### src/rtl/skylark_bnn_pkg.sv
`default_nettype none
// ============================================================================
// Module      : skylark_bnn_pkg
// Description : Shared defaults, types and helpers for the Skylark-V BNN
//               dot-product path.
// Revision    : 1.0 - initial release
// ============================================================================
package skylark_bnn_pkg;

    // Default operand width and largest supported matrix_size in bits
    localparam int c_XLEN_DEFAULT   = 32;
    localparam int c_MAX_MS_DEFAULT = 1024;

    // ExPath select value that routes an instruction to the BNN unit
    localparam logic [2:0] c_EXPATH_BNN = 3'd5;

    // Configuration register selector
    typedef enum logic [0:0] {
        CFG_MS = 1'b0,
        CFG_AT = 1'b1
    } cfg_sel_t;

    // Width needed to hold any count from 0 up to maxMs inclusive
    function automatic int accWidth(input int maxMs);
        return $clog2(maxMs + 1);
    endfunction

endpackage
`default_nettype wire

### src/rtl/bnn_popcount.sv
`default_nettype none
// ============================================================================
// Module      : bnn_popcount
// Description : Combinational popcount of (i_data & i_mask), built as a
//               balanced pairwise adder tree over a power-of-two leaf set.
// Revision    : 1.0 - initial release
// ============================================================================
module bnn_popcount #(
    parameter int W = 32
) (
    input  logic [W-1:0]             i_data,
    input  logic [W-1:0]             i_mask,
    output logic [$clog2(W+1)-1:0]   o_count
);

    localparam int c_OUT_W  = $clog2(W + 1);
    localparam int c_LEVELS = $clog2(W);
    localparam int c_LEAVES = 1 << c_LEVELS;

    // Masked bits zero-padded up to the leaf count so the tree stays balanced
    logic [c_LEAVES-1:0] w_bits;
    logic [c_OUT_W-1:0]  w_tree [c_LEAVES];

    assign w_bits = c_LEAVES'(i_data & i_mask);

    // Reduce the leaves in place: each level halves the number of live nodes
    always_comb begin
        for (int i = 0; i < c_LEAVES; i++) begin
            w_tree[i] = c_OUT_W'(w_bits[i]);
        end
        for (int lvl = 1; lvl <= c_LEVELS; lvl++) begin
            for (int i = 0; i < c_LEAVES; i++) begin
                if (i < (c_LEAVES >> lvl)) begin
                    w_tree[i] = w_tree[2*i] + w_tree[2*i+1];
                end
            end
        end
    end

    assign o_count = w_tree[0];

endmodule
`default_nettype wire

### src/rtl/bnn_dot_unit.sv
`default_nettype none
// ============================================================================
// Module      : bnn_dot_unit
// Description : Multi-cycle BNN dot product. Streams one XLEN-bit operand
//               pair per cycle, accumulates masked XNOR-popcounts over
//               ceil(ms/XLEN) words and emits a count or a thresholded bit.
//               Two pipeline stages: popcount, then accumulate/compare.
// Revision    : 1.0 - initial release
// ============================================================================
module bnn_dot_unit
    import skylark_bnn_pkg::*;
#(
    parameter int XLEN   = c_XLEN_DEFAULT,
    parameter int MAX_MS = c_MAX_MS_DEFAULT,
    parameter int ACC_W  = accWidth(MAX_MS),
    parameter int CNT_W  = $clog2((MAX_MS + XLEN - 1) / XLEN + 1)
) (
    input  logic             clk,
    input  logic             reset,
    input  logic             stall,
    input  logic             flush,
    input  logic             ms_we,
    input  logic             at_we,
    input  logic [XLEN-1:0]  cfg_data,
    input  logic             valid_in,
    input  logic             en_threshold,
    input  logic [XLEN-1:0]  op_a,
    input  logic [XLEN-1:0]  op_b,
    output logic             result_valid,
    output logic [XLEN-1:0]  result,
    output logic             busy,
    output logic [ACC_W-1:0] ms_out
);

    localparam int c_PC_W = $clog2(XLEN + 1);

    // Configuration registers
    logic [ACC_W-1:0]  r_ms;
    logic [ACC_W-1:0]  r_at;

    // Chunk counter and stage-1 registers
    logic [CNT_W-1:0]  r_chunkCnt;
    logic              r_v1;
    logic [c_PC_W-1:0] r_pc1;
    logic              r_last1;
    logic              r_thr1;

    // Stage-2 registers
    logic [ACC_W-1:0]  r_acc;
    logic              r_resultValid;
    logic [XLEN-1:0]   r_result;

    // Combinational helpers
    logic [ACC_W:0]    w_msRound;
    logic [ACC_W:0]    w_nChunks;
    logic [CNT_W-1:0]  w_lastIdx;
    logic              w_isLast;
    logic [ACC_W-1:0]  w_rem;
    logic [XLEN-1:0]   w_xnor;
    logic [XLEN-1:0]   w_mask;
    logic [c_PC_W-1:0] w_pc;
    logic [ACC_W-1:0]  w_msClamped;
    logic [ACC_W-1:0]  w_atLow;
    logic [ACC_W-1:0]  w_atSat;
    logic              w_cfgWrite;
    logic [ACC_W-1:0]  w_sum;
    logic              w_thrHit;

    // Word bookkeeping: index of the final chunk and valid bits in it
    assign w_msRound = {1'b0, r_ms} + (ACC_W+1)'(XLEN - 1);
    assign w_nChunks = w_msRound / (ACC_W+1)'(XLEN);
    assign w_lastIdx = CNT_W'(w_nChunks - 1'b1);
    assign w_isLast  = (r_chunkCnt == w_lastIdx);
    assign w_rem     = r_ms % ACC_W'(XLEN);

    assign w_xnor = ~(op_a ^ op_b);

    // Bits at or above ms%XLEN of the final word lie outside the matrix
    generate
        for (genvar j = 0; j < XLEN; j++) begin : g_mask
            assign w_mask[j] = !(w_isLast && (w_rem != '0) && (ACC_W'(j) >= w_rem));
        end
    endgenerate

    bnn_popcount #(
        .W       (XLEN)
    ) u_popcount (
        .i_data  (w_xnor),
        .i_mask  (w_mask),
        .o_count (w_pc)
    );

    // Clamp a matrix_size write into 1..MAX_MS; saturate the threshold at MAX_MS
    always_comb begin
        if (cfg_data == '0) begin
            w_msClamped = ACC_W'(1);
        end else if (cfg_data > XLEN'(MAX_MS)) begin
            w_msClamped = ACC_W'(MAX_MS);
        end else begin
            w_msClamped = cfg_data[ACC_W-1:0];
        end
    end

    assign w_atLow    = cfg_data[ACC_W-1:0];
    assign w_atSat    = (w_atLow > ACC_W'(MAX_MS)) ? ACC_W'(MAX_MS) : w_atLow;
    assign w_cfgWrite = ms_we || at_we;

    assign w_sum    = r_acc + ACC_W'(r_pc1);
    assign w_thrHit = (w_sum >= r_at);

    // Pipeline update; flush beats config writes, which beat stall and operands
    always_ff @(posedge clk) begin
        if (reset) begin
            r_ms          <= ACC_W'(XLEN);
            r_at          <= '0;
            r_chunkCnt    <= '0;
            r_v1          <= 1'b0;
            r_pc1         <= '0;
            r_last1       <= 1'b0;
            r_thr1        <= 1'b0;
            r_acc         <= '0;
            r_resultValid <= 1'b0;
            r_result      <= '0;
        end else begin
            if (ms_we) begin
                r_ms <= w_msClamped;
            end
            if (at_we) begin
                r_at <= w_atSat;
            end

            if (flush || w_cfgWrite) begin
                // Abort the open dot product; a stalled output still holds on config-only writes
                r_chunkCnt <= '0;
                r_acc      <= '0;
                r_v1       <= 1'b0;
                if (flush || !stall) begin
                    r_resultValid <= 1'b0;
                end
            end else if (!stall) begin
                r_v1 <= valid_in;
                if (valid_in) begin
                    r_pc1      <= w_pc;
                    r_last1    <= w_isLast;
                    r_thr1     <= en_threshold;
                    r_chunkCnt <= w_isLast ? '0 : r_chunkCnt + CNT_W'(1);
                end

                r_resultValid <= r_v1 && r_last1;
                if (r_v1) begin
                    if (r_last1) begin
                        r_acc    <= '0;
                        r_result <= r_thr1 ? XLEN'(w_thrHit) : XLEN'(w_sum);
                    end else begin
                        r_acc <= w_sum;
                    end
                end
            end
        end
    end

    assign result_valid = r_resultValid;
    assign result       = r_result;
    assign busy         = (r_chunkCnt != '0) || r_v1;
    assign ms_out       = r_ms;

endmodule
`default_nettype wire

### config.mk
export PLATFORM = ihp-sg13g2
export DESIGN_NAME = bnn_dot_unit
export DESIGN_NICKNAME = d
export VERILOG_FILES = /design/src/rtl/skylark_bnn_pkg.sv /design/src/rtl/bnn_popcount.sv /design/src/rtl/bnn_dot_unit.sv
export SDC_FILE = /design/constraint.sdc
export NUM_CORES = 1
export LEC_CHECK = 0
export ABC_AREA = 0
export BUFFER_PORTS_ARGS = -buffer_cell sg13g2_buf_2
export CAP_MARGIN = 20
export CORE_MARGIN = 22
export CORE_UTILIZATION = 58
export DETAILED_ROUTE_END_ITERATION = 12
export PLACE_DENSITY = 0.83
export SLEW_MARGIN = 15
export SYNTH_ARGS = -nofsm -noshare
export SYNTH_HDL_FRONTEND = slang
export SYNTH_SLANG_ARGS = --single-unit
### constraint.sdc
create_clock -name clk -period 4.6 [get_ports clk]
set_clock_uncertainty 0.1 [all_clocks]
set_input_delay 0.69 -clock clk [delete_from_list [all_inputs] [get_ports clk]]
set_output_delay 0.69 -clock clk [all_outputs]
set_load 0.01 [all_outputs]
---- Word-level counts from Yosys, hierarchy flattened ----
Index checks and enable logic that the tools add are counted.
storage, ports and cells
  register bits ........................... 81
  input port bits ......................... 104
operators by class
  $add $sub $neg .......................... 35
  order comparisons ....................... 35
  eq/ne operators ......................... 3
  multiplexer cells ....................... 9
  bitwise operators ....................... 5
  reductions and logical operators ........ 80
operator list
  cell                                                                                 number
  6-bit adder                                                                          15
  5-bit greater-or-equal comparator (first input constant)                             16
  11-bit two-way mux                                                                   5
  4-bit by 5-bit greater-or-equal comparator with 1-bit output (first input constant)  8
  1-bit logical AND                                                                    34
  1-bit zero test                                                                      33
  1-bit by 1-bit adder with 2-bit output                                               16
  32-bit bitwise AND                                                                   1
  32-bit by 11-bit > comparator with 1-bit output (second input constant)              1
  32-bit zero test                                                                     1
  32-bit NOT                                                                           1
  32-bit bitwise XOR                                                                   1
  3-bit by 5-bit greater-or-equal comparator with 1-bit output (first input constant)  4
  11-bit by 5-bit adder with 11-bit output (second input constant)                     1
  11-bit by 6-bit adder with 11-bit output                                             1
  11-bit greater-or-equal comparator                                                   1
  11-bit > comparator (second input constant)                                          1
  11-bit nonzero test                                                                  1
  1-bit by 5-bit greater-or-equal comparator with 1-bit output (first input constant)  2
  2-bit by 5-bit greater-or-equal comparator with 1-bit output (first input constant)  2
  6-bit by 1-bit adder with 6-bit output (second input constant)                       1
  6-bit equality test                                                                  1
  6-bit two-way mux                                                                    1
  2-bit AND reduction                                                                  3
  9 further kinds                                                                      16

---- Longest topological paths before layout ----
Gate-level depths: netlist of run 1.
  depth after elaboration ................. 12
  gate-level depth with buffers ........... 24
  gate-level depth less buffers ........... 17

---- By module ----
From an unflattened synthesis of run 1, not the netlist that was laid out.
second synthesis, totals
  cells, all modules ...................... 736
  area total of the unflattened synthesis .. 9607.2 µm²
modules (own cells, without submodules)
  module        instances  cells an instance  area each (µm²)
  bnn_dot_unit  1          516                7330.4
  bnn_popcount  1          220                2276.9

---- Worst setup path after synthesis of run 1 ----
OpenSTA, ideal clock, no wires.
  path kind ............................... reg-to-reg
  start ................................... register r_ms[3], in the netlist ms_out[3]
  end ..................................... register r_pc1[4]
  setup time .............................. 0.126 ns
  arrival ................................. 3.058 ns
  required time ........................... 4.374 ns
  setup slack ............................. 1.316 ns
  stages on the path, launching flop included .. 23
  path buffers ............................ 5
  period minus slack after synthesis ...... 3.284 ns
  cells stage by stage .................... dfrbpq_1 -> buf_8 -> or3_1 -> buf_4 -> nor2_2 -> mux2_1 -> a221oi_1 -> buf_4 -> buf_16 -> o21ai_1 -> xnor2_1 -> xnor2_1 -> mux2_1 -> a221oi_1 -> xnor2_1 -> xnor2_1 -> nand3_1 -> a221oi_1 -> o21ai_1 -> buf_4 -> a221oi_1 -> a21oi_1 -> nand3b_1
between the ends
  word-level cells in the longest chain between the ends .. 12
  elaborated cells between the ends (all ways) .. 133
  classes of those cells .................. 33 x add/sub; 32 x order compare; 1 x eq/ne; 1 x bitwise; 66 x reduce/logical
ends and longest elaborated chain
  element                                      RTL line             source
  start, declared                              bnn_dot_unit.sv:38   logic [ACC_W-1:0] r_ms;
  start signal, assigned                       bnn_dot_unit.sv:114  r_ms <= ACC_W'(XLEN);
  start signal, assigned                       bnn_dot_unit.sv:126  r_ms <= w_msClamped;
  11-bit by 5-bit adder with 11-bit output     bnn_dot_unit.sv:70   assign w_msRound = {1'b0, r_ms} + (ACC_W+1)'(XLEN - 1);
  6-bit by 1-bit subtractor with 6-bit output  bnn_dot_unit.sv:72   assign w_lastIdx = CNT_W'(w_nChunks - 1'b1);
  6-bit equality test                          bnn_dot_unit.sv:73   assign w_isLast = (r_chunkCnt == w_lastIdx);
  1-bit logical AND (2 in series)              bnn_dot_unit.sv:81   assign w_mask[j] = !(w_isLast && (w_rem != '0) && (ACC_W'(j) >= w_rem));
  1-bit zero test                              bnn_dot_unit.sv:81
  32-bit bitwise AND (*)                       bnn_popcount.sv:24   assign w_bits = c_LEAVES'(i_data & i_mask);
  1-bit by 1-bit adder with 2-bit output       bnn_popcount.sv:34   w_tree[i] = w_tree[2*i] + w_tree[2*i+1];
  6-bit adder (3 in series)                    bnn_popcount.sv:34
  6-bit adder (*)                              bnn_popcount.sv:34
  end signal, assigned                         bnn_dot_unit.sv:143  r_pc1 <= w_pc;
  end, declared                                bnn_dot_unit.sv:44   logic [c_PC_W-1:0] r_pc1;
Mark *: on every way between the ends. The rest lies on a longest branch, timed or not.
A chain may end at the register's enable or synchronous reset.

---- Final worst setup path of run 1 ----
Same ends and word-level chain as after synthesis.

==> results of run 1 <==
[critical path, stage by stage (launching register included)]
cell      delay, ns
dfrbpq_1       0.23
or3_1          0.22
nor2_2         0.09
mux2_1         0.17
a221oi_1       0.35
buf_1          0.25
buf_1          0.15
o21ai_1        0.14
xor2_1         0.23
xnor2_1        0.15
xnor2_1        0.14
nor4_1         0.25
nor3_1         0.13
nor3_1         0.17
o21ai_1        0.16
a221oi_1       0.24
o21ai_1        0.19
a221oi_1       0.22
a21oi_1        0.10
nand3b_1       0.10
[cells by family after synthesis]
family / Yosys count / synth area share [%]
AND/OR/NAND/NOR: 402 / 30.1
AO/OA/AOI/OAI: 232 / 20.1
buffers and inverters: 122 / 9.51
XOR/XNOR: 116 / 14.1
flip-flops: 60 / 24.6
multiplexers: 10 / 1.53
other: 2 / 0.121
[how the worst max path moves through the flow]
stage / slack, ns / to / cells after the start
after global placement: 0.87 / r_pc1[4] / 19
final: 0.70 / r_pc1[4] / 19
after CTS: 0.73 / r_pc1[4] / 19
after global routing: 0.35 / r_pc1[4] / 19
after detailed placement: 0.73 / r_pc1[4] / 19
after floorplan: 1.32 / r_pc1[4] / 22
[flip-flops by register name (all words and copies together) (netlist names)]
register      cells
result           11
r_at             11
r_pc1             6
r_last1           1
result_valid      1
r_acc            11
r_thr1            1
r_chunkCnt        6
ms_out           11
r_v1              1
[layout make-up]
type / instances / share of cell area, %
Clock buffer: 17 / 5.43
Clock inverter: 4 / 0.158
Tie cell: 81 / 4.26
Inverter: 32 / 1.26
Sequential cell: 60 / 21.3
Timing Repair Buffer: 167 / 10.5
Multi-Input combinational cell: 760 / 57.1
[cells in the final DEF (no fill, tap or decap), drive strengths merged]
master / instances
buf: 184
nor2: 109
o21ai: 89
xnor2: 77
nand2: 61
dfrbpq: 60
tiehi: 60
a21oi: 50
a22oi: 46
nor3: 42
nand3: 41
xor2: 39
inv: 36
a21o: 29
nor4: 26
and2: 25
nor2b: 23
tielo: 21
a221oi: 18
or2: 17
nand2b: 14
nand3b: 11
mux2: 10
nand4: 8
or4: 8
and3: 7
or3: 7
and4: 3
[routing by layer]
layer	vias up	GRT usage [%]	wire [µm]
Metal2	3100	25.4	14000
Metal5	-	0	17
Metal4	4	0	1230
Metal1	3581	-	-
Metal3	273	16.5	12200
[power groups by stage]
| stage | Clock, mW | Sequential [mW] | Combinational [mW] |
|---|---|---|---|
| floorplan | 0 | 0.729 | 0.924 |
| global placement | 0 | 0.732 | 1.05 |
| detailed placement | 0 | 0.733 | 1.07 |
| CTS | 0.730 | 0.726 | 1.08 |
| global route | 0.755 | 0.727 | 1.20 |
| finish | 0.723 | 0.726 | 1.09 |
==> impl_metrics.csv, run 1 <==
group,metric,value,unit
timing,fmax,256,MHz
detailed_routing,drt_iter0_markers,414,
finish,fin_nets,1223,
timing,rsz0062_at_grt,"false",
timing,maxSlewHeadroom,84.4,%
synthesis,synthTopCellsByArea,"dfrbpq_1, xnor2_1, o21ai_1",
min_path,whs_path_depth,2,
timing,fin_tns_setup,0,ns
timing,report.final.slew_viol_count,0,
global_routing,grtUsageTotal,10.2,%
clock_tree,clk_pin_slew,0.03,ns
floorplanning,die-area,35200,µm²
synthesis,ys_types,41,
run_status,violations,"fanout limit",
pwr,p_seq_share,28.6,%
pwr,clock_power_share,28.4,%
synthesis,postSynthRegisterBits,60,
clock_tree,ctsHtreeMaxLevel,4,
finish,areaGrowthSynthToFinish,15.2,%
floorplanning,tap_cells,0,
timing,drv_fanout,1,
clock_tree,hold_buffers,0,
global_routing,antenna_found_initial,0,
pwr,combPwrFrac,43.0,%
worst_setup_path,cp_max_fo,8,
finish,fin_cells,1121,
timing,finalSetupViolations,0,
clock_tree,cts_max_path_buffers,2,
run,drv_cap,0,
clock_tree,cts-root-buf,"buf_8",
detailed_routing,wirelength,27500,µm
floorplanning,core_area,20100,µm²
floorplanning,die_h,188,µm
synthesis,syn_inst,944,
synthesis,yosys-top-cells-count,"nor2_1, o21ai_1, xnor2_1, buf_1, dfrbpq_1",
floorplanning,io_pins,149,
synthesis,syn_avg_cell_area,12.7,µm²
synthesis,syn_area,12000,µm²
detailed_routing,route.detailed.drc,0,
timing,whs,0.197,ns
worst_setup_path,reg2reg_setup_slack,0.70,ns
worst_setup_path,end_kind,"flip-flop",
global_routing,grt_first_pass_wirelength,43000,µm
clock_tree,cts_sinks,60,
pwr,cellPowerDensity,184,nW/µm²
detailed_routing,drtAntennaViolNets,0,
min_path,hold_path_end,"result[0]",
synthesis,synth_largest_area_cell,"dfrbpq_1",
synthesis,synth_top_area_share,24.6,%
place,dp_hpwl,22800,µm
clock_tree,postCtsSetupBuffers,0,
run_status,outcome,"complete, but fails checks",
synthesis,synth-main-ff-cell,"dfrbpq_1",
global_routing,overflow,0,
worst_setup_path,cp.arrival,3.97,ns
pwr,netSwitchingFraction,32.9,%
synthesis,seq_area_frac_synth,24.6,%
worst_setup_path,reg2reg_depth,19,
worst_setup_path,worstSetupStartpointType,"flip-flop",
finish,diodes,0,
timing,finalCritPeriodShare,84.8,%
pwr,power_leakage,465,nW
clock_tree,cts_tree,"done",
worst_setup_path,critPathLaunch,"ms_out[3]",
pwr,internal_power,1.70,mW
floorplanning,num_rows,37,
pwr,irDropWorstVdd,8.24,mV
place,routabilityCongestion,0.541,
floorplanning,die_w,188,µm
place,place_area,13000,µm²
place,post-place-cells,1100,
synthesis,yosysWarnings,1,
finish,finish.instance_area,13800,µm²
clock_tree,cts_buffers,17,
timing,worst_slew_pin_slew,0.390,ns
min_path,min-delay-start,"result[0]",
finish,layout.area.seq,2940,µm²
worst_setup_path,reg2reg_to,"r_pc1[4]",
clock_tree,post_cts_resized,0,
min_path,worst_hold_path_type,"reg2reg",
timing,final_hold_viol_count,0,
detailed_routing,viasPerCell,6.21,
worst_setup_path,r2r-start,"ms_out[3]",
finish,drive_gt1_share,14.4,%
synthesis,synth_most_common_cell,"nor2_1",
global_routing,grt_max_degree,17,
detailed_routing,vias,6958,
place,placement.setup.worst_slack,0.727,ns
pwr,switchingPower,837,µW
timing,worst_slack,0.699,ns
detailed_routing,dr.pass1.iters,4,
global_routing,first_global_vias,6773,
place,io_buffers,127,
worst_setup_path,critPathKind,"reg2reg",
clock_tree,worstSkewPairLatency,0.29,ns
floorplanning,start_util,59.6,%
finish,final_core_util,68.7,%
detailed_routing,avgRoutedWirePerCell,24.5,µm
pwr,totalPowerFinal,2.54,mW
worst_setup_path,crit_required,4.67,ns
finish,multi_input_area,7870,µm²
timing,min_period,3.90,ns
finish,nFillCells,1049,
Note: power is estimated with default switching activity, not from simulation.
==> inputs of run 2 (changes only) <==
--- a/config.mk
+++ b/config.mk
@@ -5,13 +5,13 @@
 export SDC_FILE = /design/constraint.sdc
 export NUM_CORES = 1
 export LEC_CHECK = 0
-export ABC_AREA = 0
+export ABC_AREA = 1
 export BUFFER_PORTS_ARGS = -buffer_cell sg13g2_buf_2
 export CAP_MARGIN = 20
 export CORE_MARGIN = 22
-export CORE_UTILIZATION = 58
+export CORE_UTILIZATION = 51
 export DETAILED_ROUTE_END_ITERATION = 12
-export PLACE_DENSITY = 0.83
+export PLACE_DENSITY = 0.79
 export SLEW_MARGIN = 15
 export SYNTH_ARGS = -nofsm -noshare
 export SYNTH_HDL_FRONTEND = slang
==> constraint.sdc (replaced) <==
create_clock -name clk -period 3.2 [get_ports clk]
set_clock_uncertainty 0.1 [all_clocks]
set_input_delay 0.48 -clock clk [delete_from_list [all_inputs] [get_ports clk]]
set_output_delay 0.48 -clock clk [all_outputs]
set_load 0.01 [all_outputs]
==> run 2 against run 1 <==
  * Sequential share of layout area fell by 0.23 points
  * Worst hold slack improved by 0.012 ns
  * Largest power group unchanged
  * Non-clock buffer count up 140
  * Clock power grew 51%
  * Highest routed layer is now Metal4
  * Die area is 1.2% lower
  * The run ends with fanout limit, setup timing unresolved
  * Sequential cell count unchanged
  * Sequential power grew 42%
  * Combinational power is 45% higher
  * Count of clock-buffer cells in the layout is 10 higher
==> impl_metrics.csv, run 2 <==
group,metric,value,unit
run_status,outcome,"complete, but fails checks",
run_status,violations,"fanout limit, setup timing",
clock_tree,hold_buffers,0,
worst_setup_path,cp_max_fo,7,
detailed_routing,avgRoutedWirePerCell,21.0,µm
synthesis,syn_inst,875,
clock_tree,cts_max_path_buffers,2,
worst_setup_path,r2r-start,"ms_out[1]",
clock_tree,cts_buffers,17,
detailed_routing,viasPerCell,5.28,
global_routing,grt_max_degree,17,
place,dp_hpwl,20100,µm
floorplanning,tap_cells,0,
timing,report.final.slew_viol_count,0,
detailed_routing,wirelength,26300,µm
detailed_routing,route.metal4.wl,1470,µm
clock_tree,worstSkewPairLatency,0.29,ns
clock_tree,ctsHtreeMaxLevel,4,
floorplanning,num_rows,37,
synthesis,synth_largest_area_cell,"dfrbpq_1",
synthesis,ys_types,34,
synthesis,yosysWarnings,1,
detailed_routing,dr.pass1.iters,4,
worst_setup_path,critPathSlowestCell,"dfrbpq_2",
timing,finalCritPeriodShare,120,%
finish,diodes,0,
timing,fmax,260,MHz
finish,final_core_util,70.4,%
worst_setup_path,cp_common_cell,"nand3_1",
floorplanning,die-area,34800,µm²
finish,mostFrequentLayoutCells,"buf_1, nand2_1, buf_2",
detailed_routing,top_layer_used,"Metal4",
clock_tree,cts_tree,"done",
timing,worst_slew_pin_slew,0.419,ns
worst_setup_path,critical-path-max-stage-delay,0.18,ns
clock_tree,cts-root-buf,"buf_8",
synthesis,synth_most_common_cell,"nand2_1",
place,routabilityCongestion,0.596,
clock_tree,cts_sinks,60,
global_routing,antenna_found_initial,0,
global_routing,grtUsageTotal,10.2,%
finish,drive_gt1_share,21.6,%
worst_setup_path,cp.arrival,3.92,ns
detailed_routing,route.detailed.drc,0,
timing,final_hold_viol_count,0,
timing,rsz0062_at_grt,"true",
global_routing,first_global_vias,6390,
detailed_routing,metal2Wirelength,14300,µm
finish,areaGrowthSynthToFinish,35.0,%
clock_tree,clk_pin_slew,0.03,ns
timing,worst_slack,-0.652,ns
detailed_routing,drtAntennaViolNets,0,
place,post-place-cells,1157,
timing,whs,0.210,ns
min_path,worst_hold_path_type,"reg2reg",
finish,nFillCells,1017,
finish,final_common_cell,"buf_1",
synthesis,syn_area,10400,µm²
synthesis,seq_area_frac_synth,28.4,%
synthesis,synth_top_area_share,28.4,%
synthesis,postSynthRegisterBits,60,
min_path,min-delay-start,"result[4]",
synthesis,synth-main-ff-cell,"dfrbpq_1",
detailed_routing,wl_metal3,10500,µm
worst_setup_path,worstSetupStartpointType,"flip-flop",
detailed_routing,vias,6592,
floorplanning,io_pins,149,
timing,min_period,3.85,ns
timing,finalSetupViolations,6,
run,drv_cap,0,
global_routing,overflow,0,
timing,maxSlewHeadroom,83.3,%
floorplanning,core_area,19900,µm²
floorplanning,die_h,187,µm
finish,fin_nets,1340,
synthesis,syn_avg_cell_area,11.8,µm²
pwr,irDropWorstVdd,18.8,mV
timing,drv_fanout,1,
worst_setup_path,end_kind,"flip-flop",
pwr,power_leakage,450,nW
place,io_buffers,127,
worst_setup_path,crit_required,3.27,ns
floorplanning,start_util,52.1,%
worst_setup_path,critPathKind,"reg2reg",
pwr,cellPowerDensity,264,nW/µm²
detailed_routing,drt_iter0_markers,452,
synthesis,synthTopCellsByArea,"dfrbpq_1, nand2_1, xnor2_1",
synthesis,yosys-top-cells-count,"nand2_1, inv_1, nor2_1, nand3_1, xnor2_1",
global_routing,grt_first_pass_wirelength,40600,µm
timing,fin_tns_setup,-2.82,ns
floorplanning,die_w,187,µm
worst_setup_path,critPathLaunch,"ms_out[1]",
finish,fin_cells,1248,
## run 2: through the flow
stage / power (mW) / setup WS (ns) / cell area (µm²)
floorplan: 2.04 / -0.236 / 11000
global placement: 2.37 / -0.376 / 12600
detailed placement: 2.40 / -0.506 / 12600
CTS: 3.62 / -0.417 / 13900
global route: 3.91 / -0.965 / 14000
finish: 3.70 / -0.652 / 14000
## run 2: layer usage
metal | GRT usage [%] | vias to the layer above
Metal1 | - | 3482
Metal2 | 26.7 | 2875
Metal3 | 14.6 | 235
Metal4 | 0.936 | 0
Metal5 | 0 | -
## run 2: cells by family after synthesis
logic type | Yosys count | synth area share, %
and+or+nand+nor | 457 | 37.1
buffers and inverters | 139 | 9.46
AOI/OAI and AO/OA | 125 | 12.0
xor gates and xnor gates | 92 | 12.9
DFF | 60 | 28.4
other | 2 | 0.140
## run 2: power by group
part / total (mW) / switching (mW) / internal, mW
Combinational: 1.58 / 0.890 / 0.688
Sequential: 1.03 / 0.00586 / 1.03
Clock: 1.09 / 0.302 / 0.785
Total: 3.70 / 1.20 / 2.50
## run 2: final cells by class
type / count / area, µm² / area share [%]
Clock inverter: 4 / 21.8 / 0.156
Tie cell: 81 / 588 / 4.20
Inverter: 95 / 537 / 3.84
Multi-Input combinational cell: 674 / 6540 / 46.7
Clock buffer: 27 / 822 / 5.88
Sequential cell: 60 / 2950 / 21.1
Timing Repair Buffer: 307 / 2530 / 18.1
## run 2: final timing paths
kind              slack, ns  cells past startpoint   endpoint
hold / removal         0.21                      2  result[4]
hold reg to reg        0.21                      2  result[4]
setup reg to reg      -0.65                     40   r_pc1[5]
setup / recovery      -0.65                     40   r_pc1[5]
## run 2: worst max-delay path, delay by kind of cell (launching register included)
kind            cells  cell delay [ns]
buf+inv             7             0.67
compound gates      3             0.40
simple gates       30             2.38
flops               1             0.18
## run 2: repair_timing
item,4_1_cts,5_1_grt
gates resized for setup,13,17
pin swaps,23,38
setup buffers,62,15
cloned,0,0
endpoints found under the setup margin,6,13
==> inputs of run 3 (changes only) <==
--- a/config.mk
+++ b/config.mk
@@ -12,6 +12,7 @@
 export CORE_UTILIZATION = 51
 export DETAILED_ROUTE_END_ITERATION = 12
 export PLACE_DENSITY = 0.79
+export RECOVER_POWER = 100
 export SLEW_MARGIN = 15
 export SYNTH_ARGS = -nofsm -noshare
 export SYNTH_HDL_FRONTEND = slang
==> run 3 against run 2 <==
  * The run still ends with fanout limit, setup timing unresolved
  * Setup slack gained 0.016 ns
  * Final cell count is the same
  * Fmax up 0.41%
  * Sequential power hardly changed
  * Non-clock buffer count is the same
  * First-iteration DRC count is 4.2% lower
  * Final area down 0.35%
  * Worst hold slack worse by 0.0018 ns
  * Utilization decreased by 0.25 points
  * Via count rose by 0.21%
  * Power is essentially flat
  * Critical path type unchanged
  * Largest cell class unchanged
==> impl_metrics.csv, run 3 (synthesized netlist as in run 2, its figures left out) <==
group,metric,value,unit
run_status,outcome,"complete, but fails checks",
run_status,violations,"fanout limit, setup timing",
worst_setup_path,crit_required,3.27,ns
place,routabilityCongestion,0.596,
clock_tree,worstSkewPairLatency,0.29,ns
pwr,irDropWorstVdd,18.7,mV
detailed_routing,drt_iter0_markers,433,
finish,final_core_util,70.1,%
timing,maxSlewHeadroom,84.9,%
place,placement.setup.worst_slack,-0.506,ns
clock_tree,clk_pin_slew,0.03,ns
finish,multi_input_area,6530,µm²
worst_setup_path,cp.arrival,3.91,ns
timing,finalSetupViolations,6,
clock_tree,cts_sinks,60,
place,dp_hpwl,20100,µm
clock_tree,cts_tree,"done",
pwr,cellPowerDensity,265,nW/µm²
timing,drv_fanout,1,
finish,areaGrowthSynthToFinish,34.5,%
global_routing,overflow,0,
timing,fmax,261,MHz
detailed_routing,drtAntennaViolNets,0,
finish,nFillCells,1032,
detailed_routing,route.detailed.drc,0,
floorplanning,io_pins,149,
detailed_routing,dr.pass1.iters,4,
detailed_routing,wirelength,26200,µm
worst_setup_path,critPathKind,"reg2reg",
run,drv_cap,0,
finish,drive_gt1_share,19.6,%
floorplanning,die_h,187,µm
place,place_area,12600,µm²
global_routing,grt_max_degree,17,
clock_tree,hold_buffers,0,
finish,fin_nets,1340,
clock_tree,ctsHtreeMaxLevel,4,
timing,finalCritPeriodShare,120,%
timing,fin_tns_setup,-2.73,ns
detailed_routing,avgRoutedWirePerCell,21.0,µm
timing,final_hold_viol_count,0,
timing,min_period,3.84,ns
finish,mostFrequentLayoutCells,"buf_1, nand2_1, buf_2",
global_routing,grt_first_pass_wirelength,40600,µm
global_routing,antenna_found_initial,0,
pwr,power_leakage,449,nW
finish,diodes,0,
finish,layout.area.seq,2950,µm²
worst_setup_path,end_kind,"flip-flop",
place,io_buffers,127,
worst_setup_path,cp_max_fo,7,
worst_setup_path,worstSetupStartpointType,"flip-flop",
global_routing,first_global_vias,6390,
detailed_routing,viasPerCell,5.29,
timing,whs,0.208,ns
clock_tree,cts_max_path_buffers,2,
finish,finish.instance_area,13900,µm²
worst_setup_path,critPathSlowestCell,"dfrbpq_2",
clock_tree,cts_buffers,17,
global_routing,grtUsageTotal,10.2,%
clock_tree,cts-root-buf,"buf_8",
floorplanning,die-area,34800,µm²
worst_setup_path,cp_common_cell,"nand3_1",
floorplanning,core_area,19900,µm²
timing,worst_slack,-0.636,ns
timing,rsz0062_at_grt,"true",
timing,report.final.slew_viol_count,0,
floorplanning,die_w,187,µm
finish,final_common_cell,"buf_1",
min_path,worst_hold_path_type,"reg2reg",
timing,worst_slew_pin_slew,0.380,ns
worst_setup_path,critical-path-max-stage-delay,0.18,ns
floorplanning,tap_cells,0,
detailed_routing,vias,6606,
floorplanning,num_rows,37,
floorplanning,start_util,52.1,%
## run 3: cell count changes in the layout (fill, tap and decap cells not counted)
cell,previous run,this run
buf_2,137,112
nand2_1,154,155
nand2_2,62,61
buf_1,175,200
## run 3: final cells by class
type | instances | share of cell area [%]
Inverter | 95 | 3.85
Clock buffer | 27 | 5.90
Tie cell | 81 | 4.22
Timing Repair Buffer | 307 | 17.8
Sequential cell | 60 | 21.2
Multi-Input combinational cell | 674 | 46.9
Clock inverter | 4 | 0.156
## run 3: path summary, 6_finish.rpt
| path | end | cells past startpoint | slack, ns | startpoint |
|---|---|---|---|---|
| setup / recovery | r_pc1[5] | 40 | -0.64 | ms_out[1] |
| setup reg to reg | r_pc1[5] | 40 | -0.64 | ms_out[1] |
| hold / removal | result[4] | 2 | 0.21 | result[4] |
| hold reg to reg | result[4] | 2 | 0.21 | result[4] |
## run 3: report_power, final
part / switching [mW] / internal [mW]
Combinational: 0.889 / 0.687
Clock: 0.303 / 0.785
Sequential: 0.00578 / 1.03
## run 3: through the flow
step	std cells	power (mW)
global route	1248	3.90
global placement	1157	2.37
CTS	1250	3.62
floorplan	954	2.04
finish	1248	3.70
detailed placement	1157	2.40
## run 3: critical path: cells and delay by family, from the launching register on
family / cells / cell delay, ns
AO/OA/AOI/OAI: 3 / 0.40
buffers and inverters: 7 / 0.66
flip-flops: 1 / 0.18
AND/OR/NAND/NOR: 30 / 2.37
## run 3: repair_timing
action | in CTS | in global routing
hold endpoints to repair | 0 | 0
gates resized for setup | 13 | 17
endpoints found under the setup margin | 6 | 13
pin swaps | 23 | 38
setup buffers | 62 | 15
## run 3: routing by layer
metal	global-route usage (%)	routed length (µm)	up-vias
Metal1	-	-	3484
Metal2	26.7	14300	2877
Metal3	14.6	10500	245
Metal4	0.936	1490	0
Metal5	0	0	-
